Note: the PDK is modified. The flow below ran on IHP SG13G2 with a modified .lib file, in which the cells' delays, pin capacitances and power were randomly rescaled. The results are therefore not those of the original IHP SG13G2. The other PDK files (.lef, .gds, wire RC) are unchanged.

--- config.mk ---
export PLATFORM = ihp-sg13g2
export DESIGN_NAME = serial_add_sub
export DESIGN_NICKNAME = d
export VERILOG_FILES = /design/src/rtl/serial_add_sub.sv
export SDC_FILE = /design/constraint.sdc
export NUM_CORES = 1
export LEC_CHECK = 0
export BUFFER_PORTS_ARGS = -buffer_cell sg13g2_buf_1
export CORE_MARGIN = 25
export CORE_UTILIZATION = 45
export CTS_CLUSTER_SIZE = 5
export DETAILED_ROUTE_END_ITERATION = 16
export LIB_FILES = /design/modified/sg13g2_stdcell_typ_1p20V_25C.lib
export PLACE_DENSITY_LB_ADDON = 0.08
export SKIP_CTS_REPAIR_TIMING = 1
export SLEW_MARGIN = 20
export SYNTH_ARGS = -nofsm -noshare
export SYNTH_HDL_FRONTEND = slang
export SYNTH_SLANG_ARGS = --single-unit
--- constraint.sdc ---
create_clock -name clk -period 1.53 [get_ports clk]
set_input_delay 0.153 -clock clk [delete_from_list [all_inputs] [get_ports clk]]
set_output_delay 0.153 -clock clk [all_outputs]
set_load 0.005 [all_outputs]
--- src/rtl/serial_add_sub.sv ---
`default_nettype none
// +--------------------------------------------------------------------------+
// | serial_add_sub: digit-serial add/subtract, LSB digit first, start/done.    |
// | Rev 1.0                                                                    |
// +--------------------------------------------------------------------------+
module serial_add_sub #(
  parameter int WIDTH = 8,
  parameter int DIGIT = 1
) (
  input  logic             clk,
  input  logic             rst_n,
  input  logic             start,
  input  logic [WIDTH-1:0] a,
  input  logic [WIDTH-1:0] b,
  input  logic             cin,
  input  logic             sub,
  output logic             busy,
  output logic             done,
  output logic [WIDTH-1:0] s,
  output logic             cout,
  output logic             ovf
);

  localparam int N  = WIDTH / DIGIT;
  localparam int CW = (N > 1) ? $clog2(N) : 1;

  typedef enum logic [1:0] {
    IDLE = 2'd0,
    RUN  = 2'd1,
    DONE = 2'd2
  } state_t;

  state_t state, state_next;

  logic [WIDTH-1:0]       a_sh, b_sh, acc;
  logic                   carry;
  logic [CW-1:0]          cnt;
  logic                   accept, last;
  logic [DIGIT-1:0]       a_dig, b_dig, sum_dig;
  logic                   c_dig, c_msb;
  logic [WIDTH+DIGIT-1:0] acc_cat;

  // One DIGIT-wide ripple slice; carry into the slice MSB is recovered from its sum bit.
  always_comb begin
    a_dig            = a_sh[DIGIT-1:0];
    b_dig            = b_sh[DIGIT-1:0];
    {c_dig, sum_dig} = {1'b0, a_dig} + {1'b0, b_dig} + {{DIGIT{1'b0}}, carry};
    c_msb            = sum_dig[DIGIT-1] ^ a_dig[DIGIT-1] ^ b_dig[DIGIT-1];
    acc_cat          = {sum_dig, acc};
    last             = (cnt == CW'(N - 1));
  end

  always_comb begin
    state_next = state;
    accept     = 1'b0;
    busy       = 1'b0;
    done       = 1'b0;
    case (state)
      IDLE: begin
        if (start) begin
          accept     = 1'b1;
          state_next = RUN;
        end
      end
      RUN: begin
        busy = 1'b1;
        if (last) state_next = DONE;
      end
      DONE: begin
        done = 1'b1;
        if (start) begin
          accept     = 1'b1;
          state_next = RUN;
        end else begin
          state_next = IDLE;
        end
      end
      default: state_next = IDLE;
    endcase
  end

  always_ff @(posedge clk) begin
    if (!rst_n) state <= IDLE;
    else        state <= state_next;
  end

  always_ff @(posedge clk) begin
    if (!rst_n) begin
      a_sh  <= '0;
      b_sh  <= '0;
      acc   <= '0;
      carry <= 1'b0;
      cnt   <= '0;
      s     <= '0;
      cout  <= 1'b0;
      ovf   <= 1'b0;
    end else if (accept) begin
      // Subtraction folds into addition: a + ~b + ~cin.
      a_sh  <= a;
      b_sh  <= sub ? ~b : b;
      carry <= sub ? ~cin : cin;
      acc   <= '0;
      cnt   <= '0;
    end else if (state == RUN) begin
      a_sh  <= a_sh >> DIGIT;
      b_sh  <= b_sh >> DIGIT;
      acc   <= acc_cat[WIDTH+DIGIT-1:DIGIT];
      carry <= c_dig;
      cnt   <= last ? '0 : cnt + CW'(1);
      if (last) begin
        s    <= acc_cat[WIDTH+DIGIT-1:DIGIT];
        cout <= c_dig;
        ovf  <= c_dig ^ c_msb;
      end
    end
  end

endmodule
`default_nettype wire

--- ihp-sg13g2_excerpts/config.mk ---
# Some lines of ihp-sg13g2/config.mk
# The design's config.mk overrides what is set with ?=.
export DONT_USE_CELLS += \
sg13g2_lgcp_1 \
sg13g2_sighold \
sg13g2_slgcp_1 \
sg13g2_dfrbp_2
export IO_PLACER_V ?= Metal2
export IO_PLACER_H ?= Metal3
export MIN_ROUTING_LAYER    ?= Metal2
export MAX_ROUTING_LAYER    ?= Metal5
--- ihp-sg13g2_excerpts/tech.lef ---
# Some lines of ihp-sg13g2/lef/sg13g2_tech.lef
LAYER Metal1
  TYPE ROUTING ;
  DIRECTION HORIZONTAL ;
  PITCH 0.42 ;
  WIDTH 0.16 ;
END Metal1
LAYER Metal2
  TYPE ROUTING ;
  DIRECTION VERTICAL ;
  PITCH 0.48 ;
  WIDTH 0.20 ;
END Metal2
LAYER Metal3
  TYPE ROUTING ;
  DIRECTION HORIZONTAL ;
  PITCH 0.42 ;
  WIDTH 0.20 ;
END Metal3
LAYER Metal4
  TYPE ROUTING ;
  DIRECTION VERTICAL ;
  PITCH 0.48 ;
  WIDTH 0.20 ;
END Metal4
LAYER Metal5
  TYPE ROUTING ;
  DIRECTION HORIZONTAL ;
  PITCH 0.42 ;
  WIDTH 0.20 ;
END Metal5
# Some lines of ihp-sg13g2/lef/sg13g2_stdcell.lef
SITE CoreSite
  CLASS CORE ;
  SIZE 0.48 BY 3.78 ;
END CoreSite
--- ihp-sg13g2_excerpts/setRC.tcl ---
# Some lines of ihp-sg13g2/setRC.tcl
# kohm/um and pF/um, for estimates until the routed wires are extracted.
set_layer_rc -layer Metal2 -resistance 2.53519E-03 -capacitance 1.69121E-04
set_layer_rc -layer Metal3 -resistance 1.54329E-03 -capacitance 1.82832E-04
set_layer_rc -layer Metal4 -resistance 6.31424E-04 -capacitance 1.66454E-04
set_layer_rc -layer Metal5 -resistance 6.84051E-04 -capacitance 8.57431E-05
set_wire_rc -signal -resistance 2.07259E-03 -capacitance 1.73072E-04
set_wire_rc -clock -resistance 2.48603E-03 -capacitance 1.44812E-04
--- ihp-sg13g2_excerpts/modified/cells.lib ---
/* modified .lib (not the original values) */
/* Excerpt of the modified library that the flow read. It holds, for a selection of cell families,
   the type with the most instances after synthesis (run 1). It also covers part of the worst setup
   path after layout (run 1). Some of that path's arcs have their delay table, with only the index
   points near the path's slews and loads. The other tables are samples, cut to their first index
   points. Other cells, attributes and tables are omitted. */
/* /design/modified/sg13g2_stdcell_typ_1p20V_25C.lib (modified) */
library (sg13g2_stdcell_typ_1p20V_25C) {
  delay_model : table_lookup;
  capacitive_load_unit (1,pf);
  leakage_power_unit : "1pW";
  time_unit : "1ns";
  voltage_unit : "1V";
  input_threshold_pct_fall : 50;
  input_threshold_pct_rise : 50;
  nom_voltage : 1.2;
  output_threshold_pct_fall : 50;
  output_threshold_pct_rise : 50;
  slew_lower_threshold_pct_fall : 20;
  slew_lower_threshold_pct_rise : 20;
  slew_upper_threshold_pct_fall : 80;
  slew_upper_threshold_pct_rise : 80;
  power_lut_template (POWER_7x7ds1) {
    variable_1 : input_transition_time;
    variable_2 : total_output_net_capacitance;
  }
  lu_table_template (TIMING_DELAY_7x7ds1) {
    variable_1 : input_net_transition;
    variable_2 : total_output_net_capacitance;
  }
  power_lut_template (passive_POWER_7x1ds1) {
    variable_1 : input_transition_time;
  }
  cell (sg13g2_a21oi_1) {
    area : 9.072;
    cell_leakage_power : 195.756;
    pin (Y) {
      direction : "output";
      function : "!((A1*A2)+B1)";
      max_capacitance : 0.3;
      timing () {
        related_pin : "A2";
        timing_sense : negative_unate;
        timing_type : combinational;
        cell_fall (TIMING_DELAY_7x7ds1) {
          index_1 ("0.0186, 0.0966, 0.174");
          index_2 ("0.001, 0.0234, 0.039");
          values ( \
            "0.0708368, 0.223954, 0.32765", \
            "0.117491, 0.284444, 0.389001", \
            "0.148159, 0.336835, 0.4456" \
          );
        }
      }
      internal_power () {
        related_pin : "B1";
        rise_power (POWER_7x7ds1) {
          index_1 ("0.0186, 0.0966");
          index_2 ("0.001, 0.0234, 0.039");
          values ( \
            "0.00339536, 0.00407281, 0.00401031", \
            "0.00330536, 0.00369602, 0.00376873" \
          );
        }
      }
    }
    pin (A1) {
      direction : "input";
      capacitance : 0.0039181;
    }
    pin (A2) {
      direction : "input";
      capacitance : 0.00396434;
    }
    pin (B1) {
      direction : "input";
      capacitance : 0.00374178;
    }
  }
  cell (sg13g2_buf_1) {
    area : 7.2576;
    pin (X) {
      direction : "output";
      function : "A";
      max_capacitance : 0.3;
      timing () {
        related_pin : "A";
        timing_sense : positive_unate;
        timing_type : combinational;
        cell_fall (TIMING_DELAY_7x7ds1) {
          index_1 ("0.0186, 0.0966");
          index_2 ("0.0234, 0.039");
          values ( \
            "0.163994, 0.217016", \
            "0.216047, 0.269169" \
          );
        }
      }
    }
    pin (A) {
      direction : "input";
      capacitance : 0.00296504;
    }
  }
  cell (sg13g2_buf_2) {
    area : 9.072;
    cell_leakage_power : 152.498;
    pin (X) {
      direction : "output";
      function : "A";
      max_capacitance : 0.6;
    }
    pin (A) {
      direction : "input";
      capacitance : 0.00343123;
    }
  }
  cell (sg13g2_dfrbpq_1) {
    area : 48.9888;
    cell_leakage_power : 510.516;
    pin (Q) {
      direction : "output";
      function : "IQ";
      max_capacitance : 0.3;
      timing () {
        related_pin : "CLK";
        timing_sense : non_unate;
        timing_type : rising_edge;
        cell_rise (TIMING_DELAY_7x7ds1) {
          index_1 ("0.0186, 0.0966");
          index_2 ("0.001, 0.0234, 0.039");
          values ( \
            "0.19539, 0.276945, 0.33109", \
            "0.242354, 0.324627, 0.378918" \
          );
        }
      }
    }
    pin (CLK) {
      direction : "input";
      capacitance : 0.00373907;
      internal_power () {
        rise_power (passive_POWER_7x1ds1) {
          index_1 ("0.0186, 0.0966");
          values ( \
            "0.0118201, 0.0114067" \
          );
        }
      }
    }
    pin (D) {
      direction : "input";
      capacitance : 0.00191649;
    }
    pin (RESET_B) {
      direction : "input";
      capacitance : 0.00686699;
    }
    ff (IQ,IQN) {
      clear : "RESET_B'";
      clocked_on : "CLK";
      next_state : "D";
    }
  }
  cell (sg13g2_inv_4) {
    area : 10.8864;
    cell_leakage_power : 329.976;
    pin (Y) {
      direction : "output";
      function : "!(A)";
      max_capacitance : 1.2;
      timing () {
        related_pin : "A";
        timing_sense : negative_unate;
        timing_type : combinational;
        cell_rise (TIMING_DELAY_7x7ds1) {
          index_1 ("0.0186, 0.0966, 0.174");
          index_2 ("0.001, 0.0936");
          values ( \
            "0.0153732, 0.0776568", \
            "0.0285807, 0.116678", \
            "0.0349332, 0.147513" \
          );
        }
      }
    }
    pin (A) {
      direction : "input";
      capacitance : 0.0113333;
    }
  }
  cell (sg13g2_mux2_1) {
    area : 18.144;
    cell_leakage_power : 219.242;
    pin (X) {
      direction : "output";
      function : "(!S*A0)+(S*A1)";
      max_capacitance : 0.3;
      timing () {
        related_pin : "A0";
        timing_sense : positive_unate;
        timing_type : combinational;
        cell_rise (TIMING_DELAY_7x7ds1) {
          index_1 ("0.0186, 0.0966");
          index_2 ("0.001, 0.0234");
          values ( \
            "0.0816506, 0.154637", \
            "0.118354, 0.191684" \
          );
        }
      }
    }
    pin (A0) {
      direction : "input";
      capacitance : 0.00244688;
    }
    pin (A1) {
      direction : "input";
      capacitance : 0.00253846;
    }
    pin (S) {
      direction : "input";
      capacitance : 0.00444427;
    }
  }
  cell (sg13g2_nand2_1) {
    area : 7.2576;
    cell_leakage_power : 86.1203;
    pin (Y) {
      direction : "output";
      function : "!(A*B)";
      max_capacitance : 0.3;
      internal_power () {
        related_pin : "B";
        rise_power (POWER_7x7ds1) {
          index_1 ("0.0186, 0.0966");
          index_2 ("0.001, 0.0234");
          values ( \
            "0.00239769, 0.00257904", \
            "0.00221017, 0.00241171" \
          );
        }
      }
    }
    pin (A) {
      direction : "input";
      capacitance : 0.00372285;
    }
    pin (B) {
      direction : "input";
      capacitance : 0.00384177;
    }
  }
  cell (sg13g2_nand3_1) {
    area : 9.072;
    pin (Y) {
      direction : "output";
      function : "!(A*B*C)";
      max_capacitance : 0.3;
      timing () {
        related_pin : "C";
        timing_sense : negative_unate;
        timing_type : combinational;
        cell_fall (TIMING_DELAY_7x7ds1) {
          index_1 ("0.0186, 0.0966, 0.174");
          index_2 ("0.001, 0.0234, 0.039");
          values ( \
            "0.0697243, 0.234866, 0.34824", \
            "0.101129, 0.272991, 0.386973", \
            "0.121865, 0.305223, 0.420707" \
          );
        }
      }
    }
    pin (A) {
      direction : "input";
      capacitance : 0.0037149;
    }
    pin (B) {
      direction : "input";
      capacitance : 0.00388224;
    }
    pin (C) {
      direction : "input";
      capacitance : 0.00384313;
    }
  }
  cell (sg13g2_nor2_1) {
    area : 7.2576;
    cell_leakage_power : 135.995;
    pin (Y) {
      direction : "output";
      function : "!(A+B)";
      max_capacitance : 0.3;
      timing () {
        related_pin : "A";
        timing_sense : negative_unate;
        timing_type : combinational;
        cell_rise (TIMING_DELAY_7x7ds1) {
          index_1 ("0.0186, 0.0966, 0.174");
          index_2 ("0.001, 0.0234");
          values ( \
            "0.0645998, 0.266292", \
            "0.10104, 0.314222", \
            "0.120841, 0.356042" \
          );
        }
      }
    }
    pin (A) {
      direction : "input";
      capacitance : 0.00322312;
    }
    pin (B) {
      direction : "input";
      capacitance : 0.0030942;
    }
  }
  cell (sg13g2_o21ai_1) {
    area : 9.072;
    cell_leakage_power : 205.157;
    pin (Y) {
      direction : "output";
      function : "!((A1+A2)*B1)";
      max_capacitance : 0.3;
      timing () {
        related_pin : "A2";
        timing_sense : negative_unate;
        timing_type : combinational;
        cell_rise (TIMING_DELAY_7x7ds1) {
          index_1 ("0.0966, 0.174");
          index_2 ("0.001, 0.0234, 0.039");
          values ( \
            "0.10284, 0.294831, 0.420868", \
            "0.126994, 0.33555, 0.4621" \
          );
        }
      }
    }
    pin (A1) {
      direction : "input";
      capacitance : 0.00404586;
    }
    pin (A2) {
      direction : "input";
      capacitance : 0.00400872;
    }
    pin (B1) {
      direction : "input";
      capacitance : 0.00385156;
    }
  }
  cell (sg13g2_tiehi) {
    area : 7.2576;
    cell_leakage_power : 85.9378;
    pin (L_HI) {
      direction : "output";
      function : "1";
    }
  }
  cell (sg13g2_xor2_1) {
    area : 14.5152;
    cell_leakage_power : 314.189;
    pin (X) {
      direction : "output";
      function : "(A^B)";
      max_capacitance : 0.3;
      timing () {
        related_pin : "A";
        timing_sense : non_unate;
        timing_type : combinational;
        cell_rise (TIMING_DELAY_7x7ds1) {
          index_1 ("0.0186, 0.0966");
          index_2 ("0.001, 0.0234");
          values ( \
            "0.0722332, 0.23452", \
            "0.107428, 0.275233" \
          );
        }
      }
    }
    pin (A) {
      direction : "input";
      capacitance : 0.00654961;
    }
    pin (B) {
      direction : "input";
      capacitance : 0.0058546;
    }
  }
}
(results with the modified .lib)
# Word-level counts from Yosys, hierarchy flattened
# Index checks and enable logic that the tools add are counted.
# W data, S select, Z words.
# totals
ff_bits,40
latchBits,0
mem_bits_rw,0
rom_bits,0
output_inout_bits,12
elab_cells,47
n_memories,0
# classes
addsub,3
multipliers,0
div_mod_pow,0
n_lt_le_gt_ge,0
n_eq_ne,5
shift,0
muxes,17
bitwise,7
n_reduce_logical,6
# op_table
op,count
$mux W8,5
$mux W1,8
$not A8 Y8,1
$pmux W2 S3,1
$mux W2,2
$ne A2 B2 Y1 const B,2
$reduce_or A2 Y1,2
$add A3 B1 Y3 const B,1
$eq A3 B3 Y1 const B,1
$mux W3,1
$not A1 Y1,3
$reduce_and A3 Y1,1
$xor A1 B1 Y1,3
$add A1 B1 Y2,1
$add A2 B1 Y2,1
$eq A2 B1 Y1 const B,1
$eq A2 B2 Y1 const B,1
$logic_not A2 Y1,1
$reduce_and A2 Y1,1
$reduce_bool A2 Y1,1

# Logic depth before layout (Yosys ltp)
# Gate-level depths: netlist (run 1).
# depth
word_depth,5
depth_mapped,7
mapped_depth_nobuf,5

# Worst setup path after synthesis (run 1)
# Ideal clock, no wire load.
# synth_timing
path_type,register -> register
startpoint,reg state[1]
endpoint,reg a_sh[0]
setup_ps,183
arrival_ps,1029
required_ps,1347
path_slack_ps,318
stages_incl_launch_ff,8
period_less_slack_ps,1212
path_cell_list,dfrbpq_1 nand2b_2 buf_8 inv_4 nor2_2 buf_8 nand2_1 a21oi_1
# synth_between
elab_chain_cells,4
# synth_rtl
element,line,text
from (decl),33,"state_t state, state_next;"
from (signal assigned),84,else state <= state_next;
$eq A2 B2 Y1 or $logic_not A2 Y1 (tied branches),58,case (state)
$reduce_or A2 Y1 (no source line),n/a,
$mux W1,n/a,
$mux W8 or $reduce_bool A2 Y1 (tied branches),n/a,
to (signal assigned),105,a_sh <= a_sh >> DIGIT;
to (decl),35,"logic [WIDTH-1:0] a_sh, b_sh, acc;"
# Parallel ways exist; a longest one is shown, timed or not.
# A chain may end at the register's enable or synchronous reset.

# Final worst setup path (run 1)
# layout_timing
startpoint,reg cnt[0]
endpoint,reg s[0]
# layout_between
elab_chain_cells,2
# layout_rtl
element,line,text
from (decl),37,logic [CW-1:0] cnt;
from (signal assigned),109,cnt <= last ? '0 : cnt + CW'(1);
$eq A3 B3 Y1,50,last = (cnt == CW'(N - 1));
$reduce_and A3 Y1 (no source line),n/a,
to (signal assigned),111,s <= acc_cat[WIDTH+DIGIT-1:DIGIT];
to (decl),19,"output logic [WIDTH-1:0] s,"
# No other way between the ends.

# Cells and area after synthesis (run 1), for the excerpt's cell types
# synth_cells_by_type
cell_type,count,total_area_um2
dfrbpq_1,39,1910.6
nand2_1,39,283.0
a21oi_1,28,254.0
nor2_1,17,123.4
o21ai_1,15,136.1
xor2_1,10,145.2
buf_2,5,45.4
buf_1,3,21.8
nand3_1,2,18.1
mux2_1,1,18.1
inv_4,1,10.9
tiehi,1,7.3
other types (12),35,413.2
all cells,196,3387.0

# Slew, load and delay along the final worst setup path (run 1)
# Loads are pin plus wire capacitance. Wire resistance can move a delay away from a plain table lookup.
# layout_launch
path_type,register -> register
launch_clock_arrival_ns,0.3999
# layout_path_arcs
cell_type,pins,edge_in_out,input_wire_delay_ns,input_slew_ns,fanout,output_load_pF,cell_delay_ns
dfrbpq_1,CLK->Q,rise->rise,0.0000,0.0726,4,0.0229,0.3079
nand3_1,C->Y,rise->fall,0.0002,0.1242,4,0.0184,0.2450
buf_2,A->X,fall->fall,0.0002,0.2119,2,0.0115,0.2196
buf_1,A->X,fall->fall,0.0002,0.0563,5,0.0261,0.1982
o21ai_1,A2->Y,fall->rise,0.0002,0.1322,1,0.0054,0.1533
a21oi_1,A2->Y,rise->fall,0.0000,0.1199,1,0.0027,0.1401
# layout_path_end
arrival_ns,1.6648
required_ns,1.7691
path_slack_ns,0.1043

(results with the modified .lib)
==> results of run 1 <==
critical path: stages, from the launching register on:
cell	delay, ps
dfrbpq_1	310
nand3_1	240
buf_2	220
buf_1	200
o21ai_1	150
a21oi_1	140
cell usage after synthesis:
master / number
xor2_1: 10
o21ai_1: 15
buf_4: 2
nor2b_1: 1
mux2_1: 1
inv_1: 1
nand2b_1: 2
xnor2_1: 4
buf_2: 5
nor2_2: 2
nor3_1: 6
nor2_1: 17
nand2b_2: 1
dfrbpq_1: 39
nand2_1: 39
nand3b_1: 1
a22oi_1: 12
tiehi: 1
inv_4: 1
a21oi_1: 28
buf_1: 3
buf_8: 2
nor2b_2: 1
nand3_1: 2
power by group through the flow:
stage	registers (W)	clock network, W	logic, W
5_1_grt	0.00154	0.000564	0.000225
6_report	0.00154	0.000505	0.000201
3_3_place_gp	0.00157	0	0.000191
3_5_place_dp	0.00157	0	0.000191
4_1_cts	0.00154	0.000520	0.000192
2_1_floorplan	0.00156	0	0.000145
worst min-delay path by stage:
| stage | startpoint | endpoint | slack, ps | depth (start not counted) |
|---|---|---|---|---|
| floorplan | rst_n | a_sh[1] | 290 | 2 |
| global placement | s[7] | s[7] | 400 | 2 |
| detailed placement | acc[1] | s[0] | 410 | 2 |
| CTS | a[6] | a_sh[6] | 30 | 3 |
| global route | a[6] | a_sh[6] | 40 | 3 |
| finish | a[6] | a_sh[6] | 50 | 3 |
routing by layer:
layer | share of wire [%] | global-route usage (%) | up-vias
Metal1 | - | - | 848
Metal2 | 56 | 11.9 | 655
Metal3 | 44 | 7.17 | 6
Metal4 | 0.30 | 0 | 0
Metal5 | 0 | 0 | -
state kept, by name, indices dropped and copies added, names as in the netlist:
register / flops
a_sh: 8
state: 2
cnt: 3
acc: 7
carry: 1
s: 8
ovf: 1
b_sh: 8
cout: 1
area by class of cell:
class | instances | area [sq um] | area share, %
clock buffer | 10 | 140 | 3.33
inverter | 2 | 16.3 | 0.389
multi-input combinational | 142 | 1310 | 31.2
sequential | 39 | 1910 | 45.5
tie | 39 | 283 | 6.74
timing repair buffer | 62 | 537 | 12.8
metrics by stage:
stage / TNS, ps / hold WS (ps)
6_report: 0 / 47.1
5_1_grt: -8.70 / 44.0
4_1_cts: -112 / 33.4
3_5_place_dp: 0 / 406
3_3_place_gp: 0 / 402
2_1_floorplan: 0 / 288
cell usage in the layout, fill, tap and decap left out, drive strengths merged:
cell type,count
inv,2
mux2,1
nand2b,3
buf,72
tiehi,39
nand3b,1
a22oi,12
xnor2,4
a21oi,28
dfrbpq,39
nand3,2
nand2,39
nor2,19
nor3,6
o21ai,15
xor2,10
nor2b,2
cell families after synthesis:
logic type	after synthesis	share of synthesized area [%]
AO/OA/AOI/OAI	55	15.4
XOR/XNOR	14	6.00
buffers and inverters	14	4.71
flip-flops	39	56.4
multiplexers	1	0.536
other	1	0.214
AND/OR/NAND/NOR	72	16.8
==> results.json, run 1 <==
{
  "syn_to_final_growth_pct": 23.9,
  "syn_area_per_cell_sq_um": 17.3,
  "startpoint_type": "register",
  "n_antenna_cell": 0,
  "power_density_mw_per_mm2": 534,
  "io_buffers": 32,
  "drt_first_pass_iters": 4,
  "clkTransAtPathRegs_ps": 70,
  "r2r_end": "s[0]",
  "worstPathRequired_ps": 1770,
  "die_y_microns": 137,
  "power_w": 0.00224,
  "critical_path_class": "register to register",
  "synth_largest_area_cell": "dfrbpq_1",
  "grt_pass1_wl_microns": 9280,
  "wl_microns": 5750,
  "vias": 1509,
  "drt-initial-drc-count": 44,
  "status": "complete, no violations",
  "overflow": 0,
  "detailed_place_hpwl_microns": 4540,
  "ir_worst_vdd_v": 0.00451,
  "cts_tree": "done",
  "final_cell_area_sq_mm": 0.00420,
  "fin_crit_ps": 1430,
  "slew_violations": 0,
  "syn_area_sq_mm": 0.00339,
  "p_leak_nw": 278,
  "max_clock_freq_mhz": 701,
  "cts-root-buf": "buf_4",
  "vias_per_cell": 5.13,
  "grt_use_total_pct": 4.62,
  "place_inst": 281,
  "r2r_start": "cnt[0]",
  "cap_viol_max_count": 0,
  "final_util_pct": 58.8,
  "worst_pin_slew_ps": 300,
  "yosysTopAreaCellShare_pct": 56.4,
  "ys_warn_count": 1,
  "switchingPower_w": 0.000408,
  "detail-route-antenna-nets": 0,
  "end_kind": "register",
  "setup_ws_ps": 104,
  "setup_viol": 0,
  "synth_cells": 196,
  "startpoint": "cnt[0]",
  "dieWidth_microns": 137,
  "endpoint": "s[0]",
  "pre_cts_ws_ps": 78.4,
  "wl_metal4_microns": 17,
  "clk_path_buf_depth": 2,
  "synthDistinctLibCells": 24,
  "tap_cells": 0,
  "power_frac_clock_pct": 22.5,
  "wl_metal2_microns": 3210,
  "r2r_slack_ps": 100,
  "cts.sinks": 39,
  "switching_share_pct": 18.2,
  "p_int_w": 0.00183,
  "min_path_type": "input pin to register",
  "cts_buffers": 9,
  "final_cells": 294,
  "slew_headroom_pct": 88.0,
  "p_seq_share_pct": 68.5,
  "period_share_pct": 93.2,
  "final_layout_size_suffix_gt1_share_pct": 10.5,
  "gp_congestion": 0.463,
  "clk_latency_ps": 400,
  "fin_skew_ps": 6.68,
  "fillers": 406,
  "ys_seq_elements": 39,
  "seq_area_frac_synth_pct": 56.4,
  "num_io_pins": 33,
  "cp.arrival_ps": 1660,
  "grt_max_degree": 9,
  "post_dp_cell_area_sq_mm": 0.00400,
  "drv_fanout": 0,
  "comb_power_share_pct": 8.9,
  "synth_area_leaders": "dfrbpq_1, nand2_1, a21oi_1",
  "drc": 0,
  "hold_violations": 0,
  "coreArea_sq_mm": 0.00715,
  "fin_nets": 316,
  "wl_metal3_microns": 2520,
  "die_area_sq_mm": 0.0187,
  "rows": 22,
  "first_global_vias": 1576,
  "reg2reg_depth": 5,
  "wl_per_cell_microns": 19.6,
  "crit_fanout": 5,
  "initial_core_util_pct": 47.4,
  "antenna_found_initial": 0,
  "cts_max_level": 3
}
(Power assumes the default switching activity.)
==> run 2: changes to the inputs <==
--- a/config.mk
+++ b/config.mk
@@ -12,6 +12,7 @@
 export DETAILED_ROUTE_END_ITERATION = 16
 export LIB_FILES = /design/modified/sg13g2_stdcell_typ_1p20V_25C.lib
 export PLACE_DENSITY_LB_ADDON = 0.08
+export REMOVE_ABC_BUFFERS = 1
 export SKIP_CTS_REPAIR_TIMING = 1
 export SLEW_MARGIN = 20
 export SYNTH_ARGS = -nofsm -noshare
(results with the modified .lib)
==> results.json, run 2 (synthesis results as in run 1) <==
{
  "cp_slowest_stage_delay_ps": 240,
  "wl_metal3_microns": 2520,
  "cts_tree": "done",
  "cp.arrival_ps": 1250,
  "cp_slowest_cell": "dfrbpq_1",
  "min_path_type": "input pin to register",
  "wl_metal2_microns": 3270,
  "first_global_vias": 1590,
  "vias": 1501,
  "power_density_mw_per_mm2": 542,
  "die_area_sq_mm": 0.0187,
  "reg_top3": "a_sh x8, b_sh x8, s x8",
  "period_share_pct": 91.7,
  "fin_nets": 309,
  "crit_fanout": 7,
  "cts-root-buf": "buf_4",
  "overflow": 0,
  "drt-initial-drc-count": 32,
  "reg2reg_depth": 5,
  "dr.max_layer_used": "Metal4",
  "fin_skew_ps": 8.03,
  "detailed_place_hpwl_microns": 4630,
  "grt_pass1_wl_microns": 9480,
  "grt_use_total_pct": 4.67,
  "final_common_cell": "buf_1",
  "final_layout_size_suffix_gt1_share_pct": 8.36,
  "cp_top_family": "buffers and inverters",
  "wl_metal4_microns": 40,
  "cp.depth": 4,
  "slew_headroom_pct": 88.1,
  "final_cell_area_sq_mm": 0.00412,
  "setup_ws_ps": 127,
  "startpoint_type": "register",
  "layout_common_cells": "buf_1, nand2_1, tiehi, dfrbpq_1, a21oi_1",
  "hold_violations": 0,
  "slew_violations": 0,
  "final_cells": 287,
  "n_antenna_cell": 0,
  "drt_first_pass_iters": 4,
  "syn_to_final_growth_pct": 21.5,
  "fin_crit_ps": 1400,
  "cts.sinks": 39,
  "cts_buffers": 9,
  "critPathBufInv": 3,
  "wl_per_cell_microns": 20.3,
  "wl_microns": 5840,
  "post_dp_cell_area_sq_mm": 0.00397,
  "vias_per_cell": 5.23,
  "final_util_pct": 57.6,
  "pre_cts_ws_ps": 137,
  "path_cells": "nand2b_2, inv_4, buf_8, buf_1",
  "dieWidth_microns": 137,
  "worst_pin_slew_ps": 297,
  "drc": 0,
  "rsz0062_at_grt": "no",
  "end_kind": "primary output",
  "antenna_found_initial": 0,
  "grt_max_degree": 9,
  "rows": 22,
  "max_clock_freq_mhz": 713,
  "worstPathRequired_ps": 1380,
  "io_buffers": 32,
  "initial_core_util_pct": 47.4,
  "clk_latency_ps": 400,
  "tap_cells": 0,
  "cts_max_level": 3,
  "clkTransAtPathRegs_ps": 70,
  "num_io_pins": 33,
  "cap_viol_max_count": 0,
  "critical_path_class": "register to primary output",
  "p_leak_nw": 285,
  "die_y_microns": 137,
  "status": "complete, no violations",
  "gp_congestion": 0.474,
  "detail-route-antenna-nets": 0,
  "drv_fanout": 0,
  "setup_viol": 0,
  "coreArea_sq_mm": 0.00715,
  "hold_depth": 3,
  "ir_worst_vdd_v": 0.00475,
  "place_inst": 276,
  "clk_path_buf_depth": 2
}
run 2: path summary, 6_finish.rpt:
path	start	end	slack, ps
worst min-delay path	a[3]	a_sh[3]	60
worst min register to register	s[7]	s[7]	420
worst max register to register	state[1]	acc[6]	170
worst max-delay path	state[1]	busy	130
run 2: metal layers:
layer / vias to the layer above / GRT usage (%)
Metal5: - / 0
Metal4: 0 / 0
Metal3: 18 / 7.29
Metal2: 645 / 11.9
Metal1: 838 / -
run 2: stage by stage:
stage	power [W]	hold WS, ps	setup TNS [ps]
3_3_place_gp	0.00175	398	0
3_5_place_dp	0.00176	395	0
5_1_grt	0.00231	47.7	0
6_report	0.00223	62.6	0
2_1_floorplan	0.00168	288	-874
4_1_cts	0.00224	50.6	0
run 2: final cells by class:
class / count / area [sq um]
Timing Repair Buffer: 55 / 454
Inverter: 2 / 16.3
Multi-Input combinational cell: 142 / 1310
Clock buffer: 10 / 140
Sequential cell: 39 / 1910
Fill cell: 406 / 3030
Tie cell: 39 / 283
run 2: worst reg2reg max path, delay by kind of cell, from the launching register on:
kind            cells  stage delay (ps)
compound gates      1              140
buf+inv             2              560
flops               1              250
simple gates        2              260
run 2: where the power goes:
group          switching, W  internal [W]  total, W
clock              0.000272      0.000232  0.000504
sequential        0.0000222       0.00152   0.00154
combinational      0.000112     0.0000770  0.000189
